[config.mk]
export PLATFORM = ihp-sg13g2
export DESIGN_NAME = pc_fetch_ctrl
export DESIGN_NICKNAME = d
export VERILOG_FILES = /design/src/rtl/pc_fetch_pkg.sv /design/src/rtl/branch_cond_eval.sv /design/src/rtl/pc_fetch_ctrl.sv
export SDC_FILE = /design/constraint.sdc
export NUM_CORES = 1
export LEC_CHECK = 0
export BUFFER_PORTS_ARGS = -buffer_cell sg13g2_buf_4
export CAP_MARGIN = 15
export CORE_UTILIZATION = 61
export DETAILED_ROUTE_END_ITERATION = 8
export PLACE_DENSITY = 0.92
export SYNTH_ARGS = -nofsm -noshare
export SYNTH_HDL_FRONTEND = slang
export SYNTH_SLANG_ARGS = --single-unit
export TNS_END_PERCENT = 5
[constraint.sdc]
create_clock -name clk -period 4.7 [get_ports clk]
set_clock_uncertainty 0.05 [all_clocks]
set_input_delay 0.705 -clock clk [delete_from_list [all_inputs] [get_ports clk]]
set_output_delay 0.705 -clock clk [all_outputs]
set_load 0.01 [all_outputs]
[src/rtl/pc_fetch_pkg.sv]
// Shared constants and types for the fetch/next-PC stage.
package pc_fetch_pkg;

  localparam logic [3:0] OP_B   = 4'hC;
  localparam logic [3:0] OP_BR  = 4'hD;
  localparam logic [3:0] OP_HLT = 4'hF;

  typedef enum logic [2:0] {
    CC_NE = 3'b000,
    CC_EQ = 3'b001,
    CC_GT = 3'b010,
    CC_LT = 3'b011,
    CC_GE = 3'b100,
    CC_LE = 3'b101,
    CC_OV = 3'b110,
    CC_UN = 3'b111
  } ccc_t;

  typedef enum logic [1:0] {
    FETCH  = 2'd0,
    STALL  = 2'd1,
    HALTED = 2'd2
  } fetch_state_t;

  localparam int unsigned PC_INC_DEF = 2;

endpackage

[src/rtl/branch_cond_eval.sv]
// Branch condition evaluation: ccc code against {Z,V,N} flags.
module branch_cond_eval
  import pc_fetch_pkg::*;
(
  input  logic [2:0] ccc,
  input  logic [2:0] flags,
  output logic       taken
);

  logic z, v, n;

  assign z = flags[2];
  assign v = flags[1];
  assign n = flags[0];

  // Decode the condition code into a taken decision
  always_comb begin
    taken = 1'b0;
    case (ccc)
      CC_NE:   taken = ~z;
      CC_EQ:   taken = z;
      CC_GT:   taken = ~z & ~n;
      CC_LT:   taken = n;
      CC_GE:   taken = z | ~n;
      CC_LE:   taken = n | z;
      CC_OV:   taken = v;
      CC_UN:   taken = 1'b1;
      default: taken = 1'b0;
    endcase
  end

endmodule

[src/rtl/pc_fetch_ctrl.sv]
// Next-PC and fetch sequencing stage with one-entry stall buffer and sticky halt.
// Optional feature macro: FETCH_PERF_CNT_EN (adds perf_taken / perf_stall counters).
module pc_fetch_ctrl
  import pc_fetch_pkg::*;
#(
  parameter int unsigned PC_W    = 16,
  parameter int unsigned INSTR_W = 16,
  parameter int unsigned PC_INC  = PC_INC_DEF
) (
  input  logic               clk,
  input  logic               rst,
  input  logic [PC_W-1:0]    pc_current,
  output logic [PC_W-1:0]    pc_new,
  output logic               imem_req,
  input  logic               imem_ready,
  input  logic [INSTR_W-1:0] instr,
  input  logic [2:0]         flags,
  input  logic [PC_W-1:0]    br_reg,
  input  logic               stall,
  output logic [INSTR_W-1:0] instr_out,
  output logic               instr_valid,
  output logic               halted
`ifdef FETCH_PERF_CNT_EN
  ,
  output logic [15:0]        perf_taken,
  output logic [15:0]        perf_stall
`endif
);

  fetch_state_t       state, state_next;
  logic               buf_valid;
  logic [INSTR_W-1:0] buf_instr;
  logic [INSTR_W-1:0] cur_instr;
  logic [3:0]         op;
  logic [2:0]         ccc;
  logic [8:0]         imm9;
  logic               cond_true;
  logic               consume;
  logic               buf_load;
  logic [PC_W-1:0]    seq_pc;
  logic [PC_W-1:0]    br_off;

  // While the buffer holds an instruction, it is the one being decided on
  assign cur_instr = buf_valid ? buf_instr : instr;
  assign op        = cur_instr[15:12];
  assign ccc       = cur_instr[11:9];
  assign imm9      = cur_instr[8:0];
  assign seq_pc    = pc_current + PC_W'(PC_INC);
  assign br_off    = {{(PC_W-10){imm9[8]}}, imm9, 1'b0};

  branch_cond_eval u_cond (
    .ccc   (ccc),
    .flags (flags),
    .taken (cond_true)
  );

  // Next-state, handshake and next-PC selection
  always_comb begin
    state_next = state;
    pc_new     = pc_current;
    imem_req   = 1'b0;
    consume    = 1'b0;
    buf_load   = 1'b0;
    case (state)
      FETCH: begin
        imem_req = 1'b1;
        if (imem_ready) begin
          if (stall) begin
            buf_load   = 1'b1;
            state_next = STALL;
          end else begin
            consume = 1'b1;
          end
        end
      end
      STALL: begin
        if (!stall) begin
          consume    = 1'b1;
          state_next = FETCH;
        end
      end
      HALTED: ;
      default: state_next = FETCH;
    endcase
    // HLT overrides the STALL->FETCH return so a buffered HLT still halts
    if (consume) begin
      case (op)
        OP_HLT: begin
          pc_new     = pc_current;
          state_next = HALTED;
        end
        OP_B:    pc_new = cond_true ? (seq_pc + br_off) : seq_pc;
        OP_BR:   pc_new = cond_true ? br_reg : seq_pc;
        default: pc_new = seq_pc;
      endcase
    end
  end

  // State, buffer and decode-side output registers
  always_ff @(posedge clk) begin
    if (rst) begin
      state       <= FETCH;
      buf_valid   <= 1'b0;
      buf_instr   <= '0;
      instr_out   <= '0;
      instr_valid <= 1'b0;
      halted      <= 1'b0;
    end else begin
      state       <= state_next;
      instr_valid <= consume;
      halted      <= (state_next == HALTED);
      if (consume) begin
        instr_out <= cur_instr;
      end
      if (buf_load) begin
        buf_valid <= 1'b1;
        buf_instr <= instr;
      end else if (consume) begin
        buf_valid <= 1'b0;
      end
    end
  end

`ifdef FETCH_PERF_CNT_EN
  logic taken;

  assign taken = consume && ((op == OP_B) || (op == OP_BR)) && cond_true;

  // Saturating taken-branch and stall-cycle counters
  always_ff @(posedge clk) begin
    if (rst) begin
      perf_taken <= '0;
      perf_stall <= '0;
    end else begin
      if (taken && (perf_taken != '1)) begin
        perf_taken <= perf_taken + 16'd1;
      end
      if ((state == STALL) && (perf_stall != '1)) begin
        perf_stall <= perf_stall + 16'd1;
      end
    end
  end
`endif

endmodule

; After elaboration in Yosys (flattened, before gate mapping)
; Cells that the tools add are included.
[op_classes]
n_reduce_logical = 3
bitwise_logic = 5
n_eq_ne = 13
add_sub_neg = 2
n_mux = 21
[ops]
columns = op, n
row1 = $mux W16, 4
row2 = $pmux W16 S3, 1
row3 = $add A16 B16 Y16, 1
row4 = $add A16 B2 Y16 const B, 1
row5 = $eq A3 B3 Y1 const B, 4
row6 = $eq A4 B4 Y1 const B, 3
row7 = $mux W2, 5
row8 = $mux W1, 8
row9 = $pmux W1 S8, 1
row10 = $eq A3 B2 Y1 const B, 2
row11 = $pmux W2 S3, 1
row12 = $eq A2 B2 Y1 const B, 2
row13 = $eq A3 B1 Y1 const B, 1
row14 = $logic_not A3 Y1, 1
row15 = $eq A2 B1 Y1 const B, 1
row16 = $logic_not A2 Y1, 1
row17 = $not A1 Y1, 2
row18 = $or A1 B1 Y1, 2
row19 = $pmux W1 S2, 1
row20 = $reduce_bool A2 Y1, 1
row21 = $and A1 B1 Y1, 1
[word_totals]
regBits = 37

; Depth between registers and ports, before layout
; Gate-level depths: netlist of run 1.
[depth]
word_depth = 6
depth_mapped = 15

; Cells and area by module
; Synthesis of run 1 repeated with hierarchy kept, for this count alone.
[hier_totals]
hier_cells = 515
hier_area_um2 = 6369.8
[modules_own_cells]
columns = mod, area_per_inst_um2, cells_per_inst, seq_area_each_um2, instances
row1 = pc_fetch_ctrl, 6271.9, 504, 1763.6, 1
row2 = branch_cond_eval, 97.9, 11, 0.0, 1

; Least setup slack after synthesis of run 1
; No wires, ideal clock.
[synth_timing]
kind = input port to output port
from = input pc_current[3]
to = output pc_new[14]
t_required_ns = 3.945
path_slack_ns = 1.640
path_stages = 13
arrival_time_ns = 2.305
path_cell_list = buf_8 > and4_1 > buf_8 > nand4_1 > nor2_2 > nand4_1 > nor3_2 > a21o_1 > nand3_1 > or4_1 > a21oi_1 > nor3_2 > o21ai_1
[synth_via]
elab_chain_len = 5
[synth_lines]
columns = item, line
row1 = "start, declared", pc_fetch_ctrl.sv:12  ; input logic [PC_W-1:0] pc_current,
row2 = $add A16 B2 Y16 *, pc_fetch_ctrl.sv:48  ; assign seq_pc = pc_current + PC_W'(PC_INC);
row3 = $add A16 B16 Y16, pc_fetch_ctrl.sv:92  ; OP_B: pc_new = cond_true ? (seq_pc + br_off) : seq_pc;
row4 = $mux W16, pc_fetch_ctrl.sv:92
row5 = $pmux W16 S3 *, pc_fetch_ctrl.sv:87  ; case (op)
row6 = $mux W16 *, pc_fetch_ctrl.sv:86  ; if (consume) begin
row7 = "end, declared", pc_fetch_ctrl.sv:13  ; output logic [PC_W-1:0] pc_new,
; Every way passes the cells marked *; elsewhere a longest branch is shown, timed or not.

; Final worst setup path of run 1
[layout_timing]
from = input pc_current[3]
to = output pc_new[11]
; The elaborated chain is that of the path after synthesis.

==> impl_results.md, run 1 <==
- Max-Slew Margin vs Limit: 82.7%
- PwrDens: 105 mW/mm^2
- Worst-Skew Late Latency: 0.22 ns
- Vias/cell: 6.33
- CTS Hold Buffers Added: 0
- Fin. Hold Viols: 0
- Clock power frac: 18.3%
- Vias post-DR: 3878
- YS warnings: 1
- Actual slew at the worst max-slew pin: 0.433 ns
- IO buf count: 89
- HPWL Detailed: 12.4 mm
- Syn Inst Count: 487
- Metal2 wire length: 7.89 mm
- CP Capture Type: output port
- Resized Gates After CTS: 0
- Iter 0 DRT Violations: 346
- Htree depth: 3
- Die H: 135 um
- Sw Share: 24.5%
- Post-CTS setup buffers: 0
- Dominant cells by area after synthesis: dfrbpq_1 29%, nor2_1 7.4%, o21ai_1 7.3%
- GPL Wtd Cong: 0.504
- RSZ-0062 raised after global routing: no
- Reg clk slew, reported paths: 0.04 ns
- Yosys cell types: 36
- Commonest cells after routing, fill and taps aside: 98 x buf_4, 62 x nor2_1, 59 x nand2_1
- Synth top area share: 28.9%
- Post-Route WL: 15.0 mm
- Maximum achievable frequency: 0.287 GHz
- Critical Path AT: 2.73 ns
- Final Cell Area: 0.00759 mm^2
- Top_reg_cell synth: dfrbpq_1
- Critical Path Source Type: input port
- Final setup viols: 0
- Mapped Area: 0.00611 mm^2
- Metal3 routed wirelength: 6.22 mm
- Tap cells: 0
- Syn avg cell area: 12.6 um^2
- Max-fanout violation count: 0
- DRC Markers: 0
- WP data required: 3.94 ns
- Final nets: 666
- Largest net degree at the start of global routing: 9
- Pre-CTS WS: 1.27 ns
- Vias in the first global route: 3765
- CP Max Fanout: 8
- Placed Area: 0.00744 mm^2
- Final Slew Violations: 0
- Leakage power: 185 nW
- Crit path time final: 3.48 ns
- Max-cap violation count: 0
- Switch Pwr: 0.000195 W
- Status: finished clean
- Final setup margin: 1.22 ns
- GRT Util Overall: 11.3%
- Layout area overhead: 24.2%
- Critical path class: input port to output port
- Seq cells post-synth: 36
- Gate power share: 26.5%
- Seq/Total Area, Yosys: 28.9%
- Int Pwr: 0.000602 W
- Max VDD drop: 1200 uV
- Antenna-violating nets left: 0
- Initial Util: 62.3%
- Area leader, netlist: dfrbpq_1
- Share of layout cells above drive strength 1: 17.5%
- IO Pins: 90
- TritonCTS clock tree: built
- Die footprint: 0.0183 mm^2
- Die extent in x: 135 um
- CTS sink count: 36
- Clock buffer count from CTS: 9
- Initial antenna violation count: 0
- Commonest non-fill, non-tap cell in the layout: buf_4
- Grt total ovfl: 0
- Setup TNS: 0 ns
- # diodes: 0
- Sequential share of power: 55.3%
- Pre-Repair DR Iteration Count: 5
- Metal4 wire length: 826 um
- Root buffer cell: buf_4
- Row cnt: 26
- Core area: 0.00981 mm^2
- First-pass GRT wire length: 23.8 mm
- Clock buffer depth: 2
- Hold Path Class: flip-flop to flip-flop
- Final period utilization: 74.1%
- Wire per inst: 24.4 um
==> sequential cells by signal, indices dropped and copies added, names as in the netlist <==
signal,flops
buf_valid,1
buf_instr,16
halted,1
state,1
instr_valid,1
instr_out,16
==> per-stage QoR <==
stage          std cells  hold slack [ns]  utilization (%)  power (W)
6_report             613            0.250             77.4   0.000798
4_1_cts              613            0.252             77.4   0.000796
5_1_grt              613            0.277             77.4   0.000834
3_3_place_gp         600            0.233             75.8   0.000645
2_1_floorplan        522            0.226                -   0.000572
3_5_place_dp         600            0.241             75.8   0.000653
==> worst paths after layout <==
path                 startpoint      endpoint  slack [ns]  depth (start not counted)
setup / recovery  pc_current[3]    pc_new[11]        1.22                         13
hold reg to reg    buf_instr[3]  buf_instr[3]        0.25                          2
setup reg to reg      buf_valid        halted        3.19                          7
hold / removal     buf_instr[3]  buf_instr[3]        0.25                          2
==> kinds of logic (layout without fill, tap and decap cells) <==
| family | count (synthesis) | count (layout) | share of synthesized area, % |
|---|---|---|---|
| other | 1 | 36 | 0.119 |
| AOI/OAI and AO/OA | 126 | 126 | 20.4 |
| xor gates and xnor gates | 24 | 24 | 5.70 |
| buffers and inverters | 62 | 153 | 8.96 |
| muxes | 16 | 16 | 4.78 |
| and+or+nand+nor | 222 | 222 | 31.1 |
| DFF | 36 | 36 | 28.9 |
==> synthesized netlist by cell type, types with 3 or more instances <==
cell       n
xnor2_1   20
buf_8      5
a21oi_1   43
or4_1      4
xor2_1     4
and4_1     3
buf_2     10
nor4_1     3
dfrbpq_1  36
or3_1      4
a21o_1    11
inv_1     22
nand2b_1   6
nor2_1    62
mux2_1    15
and2_1     7
or2_1      7
buf_1     23
a221oi_1   5
nand2_1   59
nand4_1    6
nand3_1   13
a22oi_1   16
nor3_1    25
o21ai_1   49
and3_1     4
nor2b_1   13
==> final cells by class <==
cell class | instances | area [um^2]
Inverter | 23 | 127
Clock inverter | 4 | 21.8
Timing Repair Buffer | 117 | 1500
Multi-Input combinational cell | 388 | 3790
Tie cell | 36 | 261
Clock buffer | 9 | 131
Fill cell | 455 | 2220
Sequential cell | 36 | 1760
==> power by group through the flow <==
stage | registers, W | logic [W] | clock network [W]
floorplan | 0.000445 | 0.000127 | 0
global placement | 0.000445 | 0.000200 | 0
detailed placement | 0.000445 | 0.000207 | 0
CTS | 0.000441 | 0.000208 | 0.000147
global route | 0.000441 | 0.000230 | 0.000162
finish | 0.000441 | 0.000211 | 0.000146
==> per-layer routing <==
layer	GRT usage, %	up-vias	part of all wire (%)
Metal1	-	1909	-
Metal2	30.6	1787	53
Metal3	16.3	180	42
Metal4	0.103	2	5.5
Metal5	0	-	0.17
==> worst max-delay path: stages <==
cell and delay (ns):
buf_4 0.09, and4_1 0.26, nand4_1 0.23, xnor2_1 0.29
nor2_2 0.10, nor2_1 0.08, o21ai_1 0.10, a21o_1 0.21
nand2_1 0.08, mux2_1 0.20, a21o_1 0.13, o21ai_1 0.12
buf_4 0.13
No activity file was read; power rests on OpenSTA's default activity.
==> run 2: changes to the inputs <==
--- a/config.mk
+++ b/config.mk
@@ -5,11 +5,12 @@
 export SDC_FILE = /design/constraint.sdc
 export NUM_CORES = 1
 export LEC_CHECK = 0
+export ABC_AREA = 1
 export BUFFER_PORTS_ARGS = -buffer_cell sg13g2_buf_4
 export CAP_MARGIN = 15
-export CORE_UTILIZATION = 61
+export CORE_UTILIZATION = 50
 export DETAILED_ROUTE_END_ITERATION = 8
-export PLACE_DENSITY = 0.92
+export PLACE_DENSITY = 0.81
 export SYNTH_ARGS = -nofsm -noshare
 export SYNTH_HDL_FRONTEND = slang
 export SYNTH_SLANG_ARGS = --single-unit
==> constraint.sdc (replaced) <==
create_clock -name clk -period 3.04 [get_ports clk]
set_clock_uncertainty 0.05 [all_clocks]
set_input_delay 0.456 -clock clk [delete_from_list [all_inputs] [get_ports clk]]
set_output_delay 0.456 -clock clk [all_outputs]
set_load 0.01 [all_outputs]
==> impl_results.md, run 2 <==
- Status: finished with violations
- Failing checks: negative setup slack
- Leakage power: 247 nW
- Worst r2r dst: instr_out[11]
- Clock power frac: 17.3%
- Critical Path AT: 2.55 ns
- Row cnt: 27
- IO buf count: 89
- Maximum achievable frequency: 0.327 GHz
- Final period utilization: 101%
- Syn Inst Count: 496
- Largest regs: buf_instr (16), instr_out (16)
- Final Slew Violations: 0
- Final Power: 0.00128 W
- Initial antenna violation count: 0
- WP data required: 2.53 ns
- Synth top area share: 30.9%
- Core area: 0.0108 mm^2
- Worst hold margin: 0.242 ns
- Fill cells: 546
- Wire per inst: 21.3 um
- Grt total ovfl: 0
- HP Start: buf_instr[1]
- Syn avg cell area: 11.5 um^2
- Reg clk slew, reported paths: 0.04 ns
- DRC Markers: 0
- Worst-Skew Late Latency: 0.22 ns
- Hold Path Class: flip-flop to flip-flop
- Antenna-violating nets left: 0
- Iter 0 DRT Violations: 281
- Root buffer cell: buf_4
- Max-fanout violation count: 0
- Vias in the first global route: 3619
- GRT Util Overall: 9.55%
- Fin. Hold Viols: 0
- Seq cells post-synth: 36
- # diodes: 0
- Crit path time final: 3.06 ns
- HPWL Detailed: 11.6 mm
- Htree depth: 3
- Share of layout cells above drive strength 1: 19.9%
- Commonest non-fill, non-tap cell in the layout: buf_4
- Vias post-DR: 3643
- Max-Slew Margin vs Limit: 83.6%
- Metal2 wire length: 7.76 mm
- CP Max Fanout: 4
- Initial Util: 52.7%
- Most frequent cell after synthesis: inv_1
- Seq/Total Area, Yosys: 30.9%
- Metal3 routed wirelength: 5.73 mm
- Reg2reg start: state[0]
- Vias/cell: 5.53
- Pre-CTS WS: -0.0475 ns
- CTS sink count: 36
- Gate power share: 29.1%
- Max VDD drop: 2440 uV
- Top post-synthesis cells by count: 81 x inv_1, 72 x nor2_1, 63 x nand2_1, 54 x o21ai_1, 37 x a21oi_1
- Mapped Area: 0.00570 mm^2
- TritonCTS clock tree: built
- Die footprint: 0.0201 mm^2
- Top_reg_cell synth: dfrbpq_1
- Sw Share: 25.5%
- Actual slew at the worst max-slew pin: 0.412 ns
- Die H: 142 um
- Hold depth: 2
- Switch Pwr: 0.000327 W
- Commonest cells after routing, fill and taps aside: 95 x buf_4, 85 x inv_1, 72 x nor2_1
- Layout area overhead: 34.2%
- CTS Hold Buffers Added: 0
- Final setup viols: 2
- Area leader, netlist: dfrbpq_1
- CP Capture Type: output port
- Tap cells: 0
- RSZ-0062 raised after global routing: yes
- Clock buffer depth: 2
- Sequential share of power: 53.6%
- Final nets: 712
- IO Pins: 90
- Largest net degree at the start of global routing: 9
- Flop-to-flop setup slack: 1.36 ns
- Critical path class: input port to output port
- First-pass GRT wire length: 22.1 mm
- Final setup margin: -0.0188 ns
- Dominant cells by area after synthesis: dfrbpq_1 31%, nor2_1 9.2%, o21ai_1 8.6%
- Critical Path Source Type: input port
- Max-cap violation count: 0
- Yosys cell types: 27
- Post-Route WL: 14.0 mm
- Metal4 wire length: 556 um
- Reg2Reg Depth: 9
- Worst hold endpoint: buf_instr[1]
- Int Pwr: 0.000953 W
- Clock buffer count from CTS: 9
- YS warnings: 1
- PwrDens: 167 mW/mm^2
- GPL Wtd Cong: 0.509
- Pre-Repair DR Iteration Count: 5
- Die extent in x: 142 um
[run 2: cell types whose count changed after synthesis, moves of 7 or more]
cell     previous run  this run
inv_1              22        81
nor3_1             25         3
mux2_1             15         1
nor2b_1            13         1
buf_2              10         0
nor2_1             62        72
nand3_1            13        22
inv_2               1         9
or2_1               7         0
[run 2: kinds of logic (layout without fill, tap and decap cells)]
family / count (synthesis) / after routing / share of synthesized area, %
buffers and inverters: 110 / 238 / 12.1
XOR/XNOR: 23 / 23 / 5.86
AND/OR/NAND/NOR: 190 / 190 / 26.7
other: 1 / 36 / 0.127
flip-flops: 36 / 36 / 30.9
AO/OA/AOI/OAI: 135 / 135 / 23.9
multiplexers: 1 / 1 / 0.318
[run 2: timing repair]
action,in CTS,in global routing
pin swaps,4,20
hold endpoints to repair,0,0
resized for setup,1,13
setup buffers,5,12
setup endpoints to repair,1,5
[run 2: area by class of cell]
class	count	area, um^2	share of cell area [%]
Multi-Input combinational cell	349	3260	42.6
Clock buffer	9	131	1.71
Inverter	90	506	6.62
Sequential cell	36	1770	23.1
Clock inverter	4	21.8	0.285
Tie cell	36	261	3.42
Timing Repair Buffer	135	1700	22.3
[run 2: power groups by stage]
stage | Clock [W] | Sequential, W | Combinational [W]
finish | 0.000222 | 0.000686 | 0.000372
detailed placement | 0 | 0.000693 | 0.000353
global route | 0.000249 | 0.000687 | 0.000409
floorplan | 0 | 0.000693 | 0.000208
global placement | 0 | 0.000693 | 0.000342
CTS | 0.000227 | 0.000686 | 0.000356
[run 2: worst max path at each step]
stage,startpoint,endpoint,depth (start not counted)
2_1_floorplan,pc_current[3],pc_new[15],25
3_3_place_gp,pc_current[2],pc_new[15],25
3_5_place_dp,pc_current[2],pc_new[15],25
4_1_cts,pc_current[2],pc_new[15],26
5_1_grt,pc_current[3],pc_new[13],25
6_report,pc_current[3],pc_new[15],27
[run 2: critical path, stage by stage]
cell and delay, ns:
buf_16 0.05, nand3_1 0.13, nor2_2 0.12, nand2_2 0.09, nor2_2 0.08, inv_2 0.04, nor2_2 0.07, inv_2 0.03
nor2_2 0.07, inv_2 0.04, nor2_2 0.08, inv_2 0.04, nor2_2 0.08, inv_2 0.04, nor2_2 0.09, inv_2 0.04
nor2_2 0.08, nand3_1 0.13, nand2_2 0.08, inv_1 0.06, nor2_1 0.07, nand3_1 0.10, a21oi_2 0.10, a21oi_2 0.07
nand3b_1 0.14, a21oi_2 0.09, buf_4 0.10
[run 2: through the flow]
step | utilization (%) | setup TNS [ns] | instance area (um^2) | std cells
global route | 70.6 | -0.522 | 7650 | 659
global placement | 67.2 | 0 | 7270 | 629
floorplan | - | 0 | 5950 | 531
CTS | 68.9 | 0 | 7460 | 647
detailed placement | 67.2 | -0.0475 | 7270 | 629
finish | 70.6 | -0.0206 | 7650 | 659
[run 2: per-layer routing]
layer / part of all wire [%] / up-vias / global-route usage (%)
Metal1: - / 1915 / -
Metal2: 55 / 1606 / 25.2
Metal3: 41 / 122 / 14.3
Metal4: 4.0 / 0 / 0.0231
Metal5: 0 / - / 0
